==> src/rtl/rv32_bus_arbiter.sv <==
// Purpose: arbitrates one shared RV32 memory bus between an instruction-fetch port and a data port.
// Latency: bus strobes rise the cycle after a request is seen in IDLE; ready/fault/value return combinationally in the completion cycle.
// Backpressure: requesters hold their request until ready; the bus stalls by withholding bus_ready_in, bounded by TIMEOUT_CYCLES.
//
// Ports:
//   clk, reset                 rising-edge clock, asynchronous active-low reset
//   instr_*                    fetch request in; read value / ready pulse / fault out
//   data_*                     read/write request with byte mask in; read value / ready pulse / fault out
//   bus_*                      shared bus strobes, address, mask, write value out; read value, ready, fault in
//   grant_data_out             high while the data port owns the bus
//
// Parameter TIMEOUT_CYCLES: number of bus cycles a transaction may wait for bus_ready_in
// before it is completed with a forced fault; 0 disables the limit.

module rv32_bus_arbiter #(
    parameter int TIMEOUT_CYCLES = 16
) (
    input  logic        clk,
    input  logic        reset,

    // instruction fetch port
    input  logic        instr_read_in,
    input  logic [31:0] instr_address_in,
    output logic [31:0] instr_read_value_out,
    output logic        instr_ready_out,
    output logic        instr_fault_out,

    // data load/store port
    input  logic        data_read_in,
    input  logic        data_write_in,
    input  logic [3:0]  data_write_mask_in,
    input  logic [31:0] data_address_in,
    input  logic [31:0] data_write_value_in,
    output logic [31:0] data_read_value_out,
    output logic        data_ready_out,
    output logic        data_fault_out,

    // shared bus
    output logic        bus_read_out,
    output logic        bus_write_out,
    output logic [3:0]  bus_write_mask_out,
    output logic [31:0] bus_address_out,
    output logic [31:0] bus_write_value_out,
    input  logic [31:0] bus_read_value_in,
    input  logic        bus_ready_in,
    input  logic        bus_fault_in,

    output logic        grant_data_out
);

    typedef enum logic [1:0] {
        ST_IDLE  = 2'd0,
        ST_INSTR = 2'd1,
        ST_DATA  = 2'd2
    } state_t;

    // The counter only ever needs to reach TIMEOUT_CYCLES-1: the Nth bus cycle
    // is the one in which it holds N-1.
    localparam int CNT_W = (TIMEOUT_CYCLES > 2) ? $clog2(TIMEOUT_CYCLES) : 1;
    localparam logic [CNT_W-1:0] CNT_LAST =
        (TIMEOUT_CYCLES > 0) ? CNT_W'(TIMEOUT_CYCLES - 1) : '0;

    state_t      state_q, state_d;
    logic        last_data_q, last_data_d;   // 1: data port was granted last
    logic [CNT_W-1:0] cnt_q, cnt_d;

    // transaction fields captured on the grant edge
    logic        rd_q, rd_d;
    logic        wr_q, wr_d;
    logic [3:0]  mask_q, mask_d;
    logic [31:0] addr_q, addr_d;
    logic [31:0] wval_q, wval_d;

    logic        data_req;
    logic        pick_data;
    logic        timeout_hit;
    logic        done;
    logic        done_fault;

    always_ff @(posedge clk or negedge reset) begin
        if (!reset) begin
            state_q     <= ST_IDLE;
            last_data_q <= 1'b0;
            cnt_q       <= '0;
            rd_q        <= 1'b0;
            wr_q        <= 1'b0;
            mask_q      <= 4'b0000;
            addr_q      <= 32'h0;
            wval_q      <= 32'h0;
        end else begin
            state_q     <= state_d;
            last_data_q <= last_data_d;
            cnt_q       <= cnt_d;
            rd_q        <= rd_d;
            wr_q        <= wr_d;
            mask_q      <= mask_d;
            addr_q      <= addr_d;
            wval_q      <= wval_d;
        end
    end

    always_comb begin
        state_d     = state_q;
        last_data_d = last_data_q;
        cnt_d       = cnt_q;
        rd_d        = rd_q;
        wr_d        = wr_q;
        mask_d      = mask_q;
        addr_d      = addr_q;
        wval_d      = wval_q;

        bus_read_out         = 1'b0;
        bus_write_out        = 1'b0;
        bus_write_mask_out   = 4'b0000;
        bus_address_out      = 32'h0;
        bus_write_value_out  = 32'h0;
        instr_read_value_out = 32'h0;
        instr_ready_out      = 1'b0;
        instr_fault_out      = 1'b0;
        data_read_value_out  = 32'h0;
        data_ready_out       = 1'b0;
        data_fault_out       = 1'b0;
        grant_data_out       = 1'b0;

        data_req    = data_read_in | data_write_in;
        // On contention the port that did not win last time gets the bus.
        pick_data   = data_req & (~instr_read_in | ~last_data_q);
        timeout_hit = (TIMEOUT_CYCLES != 0) && (cnt_q == CNT_LAST);
        // A real bus response beats a coinciding timeout.
        done        = bus_ready_in | timeout_hit;
        done_fault  = bus_ready_in ? bus_fault_in : 1'b1;

        case (state_q)
            ST_IDLE: begin
                if (pick_data) begin
                    state_d     = ST_DATA;
                    last_data_d = 1'b1;
                    cnt_d       = '0;
                    addr_d      = data_address_in;
                    // read+write together is treated as a store
                    wr_d        = data_write_in;
                    rd_d        = data_read_in & ~data_write_in;
                    mask_d      = data_write_mask_in;
                    wval_d      = data_write_value_in;
                end else if (instr_read_in) begin
                    state_d     = ST_INSTR;
                    last_data_d = 1'b0;
                    cnt_d       = '0;
                    addr_d      = instr_address_in;
                    wr_d        = 1'b0;
                    rd_d        = 1'b1;
                    mask_d      = 4'b0000;
                    wval_d      = 32'h0;
                end
            end

            ST_INSTR, ST_DATA: begin
                bus_read_out        = rd_q;
                bus_write_out       = wr_q;
                bus_write_mask_out  = mask_q;
                bus_address_out     = addr_q;
                bus_write_value_out = wval_q;
                grant_data_out      = (state_q == ST_DATA);

                if (done) begin
                    // Always drop back to IDLE so the other port gets a look-in.
                    state_d = ST_IDLE;
                    if (state_q == ST_DATA) begin
                        data_ready_out      = 1'b1;
                        data_fault_out      = done_fault;
                        data_read_value_out = bus_read_value_in;
                    end else begin
                        instr_ready_out      = 1'b1;
                        instr_fault_out      = done_fault;
                        instr_read_value_out = bus_read_value_in;
                    end
                end else begin
                    cnt_d = cnt_q + 1'b1;
                end
            end

            default: begin
                state_d = ST_IDLE;
            end
        endcase
    end

endmodule

==> config.mk <==
export PLATFORM = ihp-sg13g2
export DESIGN_NAME = rv32_bus_arbiter
export DESIGN_NICKNAME = d
export VERILOG_FILES = /design/src/rtl/rv32_bus_arbiter.sv
export SDC_FILE = /design/constraint.sdc
export NUM_CORES = 1
export LEC_CHECK = 0
export ABC_AREA = 1
export CAP_MARGIN = 20
export CORE_UTILIZATION = 41
export CTS_CLUSTER_SIZE = 8
export DETAILED_ROUTE_END_ITERATION = 8
export DONT_BUFFER_PORTS = 1
export GPL_ROUTABILITY_DRIVEN = 0
export PLACE_DENSITY_LB_ADDON = 0.2
export RECOVER_POWER = 25
export SKIP_CTS_REPAIR_TIMING = 1
export SLEW_MARGIN = 20
export SYNTH_ARGS = -nofsm -noshare
export SYNTH_HDL_FRONTEND = slang
export SYNTH_SLANG_ARGS = --single-unit
==> constraint.sdc <==
create_clock -name clk -period 1.75 [get_ports clk]
set_input_delay 0.0875 -clock clk [delete_from_list [all_inputs] [get_ports clk]]
set_output_delay 0.0875 -clock clk [all_outputs]
set_load 0.01 [all_outputs]
==> metrics.cfg, run 1 <==
[worst_setup_path]
crit_chain=nand2_1, o21ai_1, buf_1, buf_1, buf_1, a21oi_1, a22oi_1, dlygate4sd3_1
critPathMaxFanout=8
r2r_slack_ns=0.13
rr_startpoint=last_data_q
setup.worst_path.end_class=flop
required_ns=1.92
timing.rr.end=addr_q[15]
start_kind=flop
crit_path_end=addr_q[15]
arrival_ns=1.79
crit_slowest_cell=dlygate4sd3_1
cp_common_cell=buf_1
critPathKind=flop to flop
worst-r2r-cell-count=8
crit_path_max_incr_delay_ns=0.38
crit_path_start=last_data_q

[timing]
fin_crit_ns=1.62
fmax_mhz=619
setup_viol=0
drv_fanout=3
tightest_slew_ns=1.42
fin_worst_skew_ns=0.00256
finalHoldViolations=0
slew_headroom_pct=43.4
worst_slack_ns=0.134
fin_crit_sh_pct=92.3
setup_tns_ns=0
drv_slew=0

[run_status]
violations=capacitance limit, fanout limit
outcome=finished with violations

[global_route]
grt_max_degree=78
grt_overflow_total=0
grt_pass1_wl_um=28500
first_global_vias=3827
grt.total_usage_pct=8.31
antenna_found_initial=0

[cells_and_area]
drive_gt1_share_pct=9.74
stdcell_area_um2=10400
fillers=1046
regArea_um2=3770
n_antenna_cell=0
finish.utilization_pct=54.6
finalNetCount=857
multi_input_area_um2=3160
area_growth_pct=28.6

[clock_tree]
clk_latency_ns=0.29
htree_levels=4
tritoncts=built
clk_pin_slew_worst_paths_ns=0.03
cts_buffer_depth=2
cts_made_buffers=17
cts-root-buf=buf_8
clock_sinks=77

[yosys]
syn_nets=717
synth_area_um2=8100
yosys_warnings=1
ys_seq_area_share_pct=46.6
synth.avg_cell_area_um2=14.0
synth_seq_cells=77
synth_cells=578
yosysUniqueCellTypes=21

[detailed_routing]
routed.top_layer=Metal4
vias_per_cell=5.65
dr.pass1.iters=4
drt-initial-drc-count=260
drt_wl_total_um=21500
wl_per_cell_um=29.8
wl_metal3_um=9550
vias=4063
drc=0
routedLengthmetal2_um=11400
route.metal4.wl_um=545
ant_nets=0

[floorplanning]
core_um2=19100
die_area_um2=30800
die_h_um=176
tapCellCount=0
initial_core_util_pct=42.5
chipWidth_um=176
ios=278
rows=36

[power]
p_int_mw=6.26
combPwrFrac_pct=35.0
power_switching_mw=2.51
pwr-share-seq_pct=42.4
clkPwrFrac_pct=22.6
p_leak_nw=627
peakVddDrop_v=0.0111
p_sw_share_pct=28.6
powerDensity_nw_per_um2=842

[place]
dp_slack_ns=0.473
placed_cell_area_um2=7970
dp_hpwl_um=15800
port_buffers=0

[run]
cap_violations=1

[worst_hold_path]
hp-start=instr_read_in
hold_path.class=primary input to flop

stage by stage:
step                std cells  total power [mW]  hold slack (ns)
detailed placement        595              6.22            0.201
CTS                       615              8.22           -0.112
global placement          595              6.16            0.197
finish                    719              8.77           0.0266
floorplan                 578              5.72            0.185
global route              719              9.27           0.0383
layout make-up:
type	instances	area share, %
repair buffers	159	20.2
multi-input cells	348	30.3
clock inverters	3	0.157
flip-flops and latches	77	36.2
inverters	115	6.02
clock buffers	17	7.19
critical path: cells and delay by family (launching register included):
family	cells	cell delay [ns]
flops	1	0.18
buf+inv	4	0.92
compound gates	3	0.33
simple gates	1	0.07
placed cells by master, fill, tap and decap left out:
cell	n
o21ai_1	41
nor2_2	37
dfrbpq_1	77
nor2b_1	68
inv_2	1
buf_16	16
nand2b_2	2
buf_8	1
a21oi_1	35
nand3_1	6
buf_2	7
nand3b_1	1
a22oi_1	32
inv_1	117
dlygate4sd3_1	103
nor3_1	2
nor2b_2	1
nor2_1	35
nand2b_1	33
buf_1	49
nand2_2	5
nand2_1	50
registers in the layout (all words and copies together) (netlist names):
register,cells
mask_q,4
cnt_q,4
addr_q,32
state_q,2
rd_q,1
last_data_q,1
wr_q,1
wval_q,32
layer usage:
metal   up-vias  global-route usage [%]
Metal5        -                       0
Metal4        0                       0
Metal3       81                    14.0
Metal2     1883                    19.8
Metal1     2099                       -
cell usage after synthesis:
master    instances  area share (%)
nand3_1           6            0.67
nand2b_1         33             3.7
buf_4             6             1.1
nand2b_2          2            0.36
inv_1           114             7.7
buf_1            14             1.3
nor2_2           37             5.0
nor3_1            2            0.22
nand3b_1          1            0.16
nand2_1          48             4.3
a22oi_1          32             4.3
nand2_2           7            0.94
buf_8            13             3.8
buf_2             5            0.56
nor2b_1          68             7.6
dfrbpq_1         77              47
nor2_1           35             3.1
o21ai_1          41             4.6
nor2b_2           1            0.16
a21oi_1          35             3.9
inv_2             1           0.090
worst min-delay path by stage:
stage                  to  slack (ns)  cells after the start
2_1_floorplan   addr_q[0]        0.18                      0
3_3_place_gp   addr_q[27]        0.20                      2
3_5_place_dp    wval_q[7]        0.20                      2
4_1_cts        addr_q[25]       -0.11                      2
5_1_grt              wr_q        0.04                      3
6_report             wr_q        0.03                      3
power groups by stage:
stage,clock network (mW),logic [mW],registers [mW]
3_5_place_dp,0,2.49,3.72
2_1_floorplan,0,2.07,3.64
3_3_place_gp,0,2.44,3.72
4_1_cts,2.02,2.49,3.71
5_1_grt,2.09,3.41,3.78
6_report,1.98,3.07,3.72
cell families after synthesis:
family / after synthesis / share of synthesized area, %
AO/OA/AOI/OAI: 108 / 12.8
buffers and inverters: 153 / 14.4
flip-flops: 77 / 46.6
AND/OR/NAND/NOR: 240 / 26.2
No activity file was read; power rests on OpenSTA's default activity.
==> run 2, diff against run 1 <==
- ABC_AREA: 1 -> default
- CELL_PAD_IN_SITES_DETAIL_PLACEMENT: default -> 1
- CELL_PAD_IN_SITES_GLOBAL_PLACEMENT: default -> 2
- CORE_UTILIZATION: 41 -> 40
==> metrics.cfg, run 2 <==
[cells_and_area]
stdcell_area_um2=9660  ; -7.3%
regArea_um2=3770  ; unchanged
final_common_cell=and2_1
n_antenna_cell=0  ; unchanged
stdcell_count=563  ; -22%
area_growth_pct=27.2
mostFrequentLayoutCells=and2_1, dlygate4sd3_1, dfrbpq_1
multi_input_area_um2=3180  ; +0.69%
drive_gt1_share_pct=5.33  ; -4.4 points
top_regs=addr_q: 32 flops, wval_q: 32 flops
fillers=1191  ; +14%
finalNetCount=701  ; -18%

[worst_hold_path]
hold_path.class=primary input to flop
min_to=addr_q[4]
hp-start=data_address_in[4]
min_path_cells=2  ; -1

[place]
placed_cell_area_um2=7540  ; -5.5%
dp_hpwl_um=15000  ; -5.2%
port_buffers=0  ; unchanged
place_inst=438  ; -26%

[yosys]
yosys-top-cells-area=dfrbpq_1, and2_1, mux2_1
synth.top_cell.area_share_pct=49.7  ; +3.1 points
syn_nets=565  ; -21%
synth.avg_cell_area_um2=17.8  ; +27%
yosysMostFrequentCell=and2_1
synth_cells=426  ; -26%
yosysUniqueCellTypes=24  ; +14%
ys_seq_area_share_pct=49.7  ; +3.1 points
synth_seq_cells=77  ; unchanged
yosys-top-cells-count=and2_1, dfrbpq_1, mux2_1, inv_1, a22oi_1
synth_ff_type=dfrbpq_1
synth_area_um2=7590  ; -6.3%
yosys.area.top_type=dfrbpq_1
yosys_warnings=1  ; unchanged

[floorplanning]
ios=278  ; unchanged
chipWidth_um=173  ; -1.6%
rows=36  ; unchanged
die_area_um2=29900  ; -3.2%
initial_core_util_pct=40.6  ; -1.8 points
tapCellCount=0  ; unchanged
die_h_um=173  ; -1.6%
core_um2=18700  ; -2.1%

[global_route]
first_global_vias=3294  ; -14%
grt.total_usage_pct=8.00  ; -0.31 points
grt_overflow_total=0  ; unchanged
antenna_found_initial=0  ; unchanged
grt_pass1_wl_um=25900  ; -9.0%
grt_max_degree=78  ; unchanged

[worst_setup_path]
arrival_ns=1.83  ; +0.04 ns
setup.worst_path.end_class=flop
crit_chain=and2_1, or2_1, buf_1, mux2_1, dlygate4sd3_1, mux2_1
critPathTopFamily=buffers and inverters
worst-r2r-cell-count=6  ; -2
timing.rr.end=addr_q[29]
crit_slowest_cell=dlygate4sd3_1
critPathBufInv=2  ; -2
required_ns=1.97  ; +0.05 ns
cp_common_cell=mux2_1
rr_startpoint=last_data_q
crit_path_max_incr_delay_ns=0.39  ; about the same
critPathMaxFanout=7  ; -1
critPathKind=flop to flop
r2r_slack_ns=0.13  ; about the same
start_kind=flop

[timing]
setup_viol=0  ; unchanged
fin_crit_sh_pct=92.4  ; about the same
fin_worst_skew_ns=0.00625  ; +0.00369 ns
rsz0062_at_grt=no
setup_tns_ns=0  ; unchanged
finalHoldViolations=5  ; +5
tightest_slew_ns=1.25  ; -0.168 ns
fmax_mhz=618  ; about the same
drv_slew=0  ; unchanged
fin_crit_ns=1.62  ; +0.000888 ns
drv_fanout=3  ; unchanged
slew_headroom_pct=50.1  ; +6.7 points
holdWs_ns=-0.0221  ; -0.0487 ns

[power]
clkPwrFrac_pct=14.5  ; -8.1 points
pwr-share-seq_pct=46.9  ; +4.5 points
p_int_mw=5.64  ; -9.9%
peakVddDrop_v=0.00963  ; -13%
powerDensity_nw_per_um2=829  ; -1.5%
combPwrFrac_pct=38.6  ; +3.6 points
p_leak_nw=598  ; -4.6%
p_sw_share_pct=29.5  ; +0.89 points
power_switching_mw=2.37  ; -5.9%

[detailed_routing]
vias_per_cell=5.96  ; +5.5%
dr.pass1.iters=4  ; unchanged
ant_nets=0  ; unchanged
vias=3356  ; -17%
drc=0  ; unchanged
wl_per_cell_um=36.9  ; +24%
drt-initial-drc-count=229  ; -12%
drt_wl_total_um=20800  ; -3.1%

[clock_tree]
clk_latency_ns=0.33  ; +0.04 ns
tritoncts=built
cts-root-buf=buf_4
htree_levels=4  ; unchanged
cts_made_buffers=17  ; unchanged
clk_pin_slew_worst_paths_ns=0.03  ; about the same
cts_buffer_depth=2  ; unchanged
clock_sinks=77  ; unchanged

[run_status]
violations=hold timing, capacitance limit, fanout limit
outcome=finished with violations

[run]
cap_violations=1  ; unchanged

run 2: cell count changes after synthesis, moves of 6 or more:
cell,before,now
and2_1,0,138
inv_1,114,41
nor2b_1,68,3
mux2_1,0,64
nand2_1,48,5
o21ai_1,41,5
nor2_2,37,2
a21oi_1,35,1
nor2_1,35,3
nand2b_1,33,3
nand2_2,7,0
a22oi_1,32,38
buf_2,5,11
nand3_1,6,0
run 2: layout make-up:
class / instances / area share, %
clock buffer: 17 / 4.06
clock inverter: 3 / 0.169
inverter: 41 / 2.31
multi-input combinational: 276 / 32.9
sequential: 77 / 39.0
timing repair buffer: 149 / 21.5
run 2: per-layer routing:
layer   routed length (µm)  part of all wire [%]  GRT usage (%)  vias up
Metal4                 295                   1.4              0        0
Metal5                   0                     0              0        -
Metal2               11600                    56           19.9     1599
Metal3                8920                    43           12.8       30
Metal1                   -                     -              -     1727
run 2: worst max-delay path by stage:
stage / cells past startpoint / endpoint / start / slack (ns)
after floorplan: 6 / addr_q[10] / last_data_q / 0.79
after global placement: 7 / addr_q[8] / last_data_q / 0.39
after detailed placement: 7 / addr_q[9] / last_data_q / 0.35
after CTS: 7 / data_read_value_out[2] / cnt_q[1] / 0.02
after global routing: 6 / instr_read_value_out[5] / cnt_q[0] / 0.007
final: 6 / addr_q[29] / last_data_q / 0.13
run 2: logic make-up after synthesis:
kind of cell              synth area share, %
muxes                                    15.3
and+or+nand+nor                          19.7
AOI/OAI and AO/OA                        6.65
xor gates and xnor gates                0.191
buffers and inverters                    8.48
DFF                                      49.7
run 2: power by group through the flow:
stage / Combinational [mW] / Sequential, mW / Clock, mW
3_3_place_gp: 2.79 / 3.75 / 0
2_1_floorplan: 2.25 / 3.67 / 0
5_1_grt: 3.43 / 3.82 / 1.26
4_1_cts: 2.84 / 3.75 / 1.20
6_report: 3.09 / 3.76 / 1.16
3_5_place_dp: 2.85 / 3.75 / 0
run 2: through the flow:
| step | util [%] | total power [mW] | setup WS, ns |
|---|---|---|---|
| floorplan | - | 5.92 | 0.795 |
| detailed placement | 40.3 | 6.60 | 0.354 |
| global route | 51.7 | 8.52 | 0.00709 |
| global placement | 40.3 | 6.54 | 0.392 |
| finish | 51.7 | 8.01 | 0.133 |
| CTS | 42.5 | 7.79 | 0.0199 |
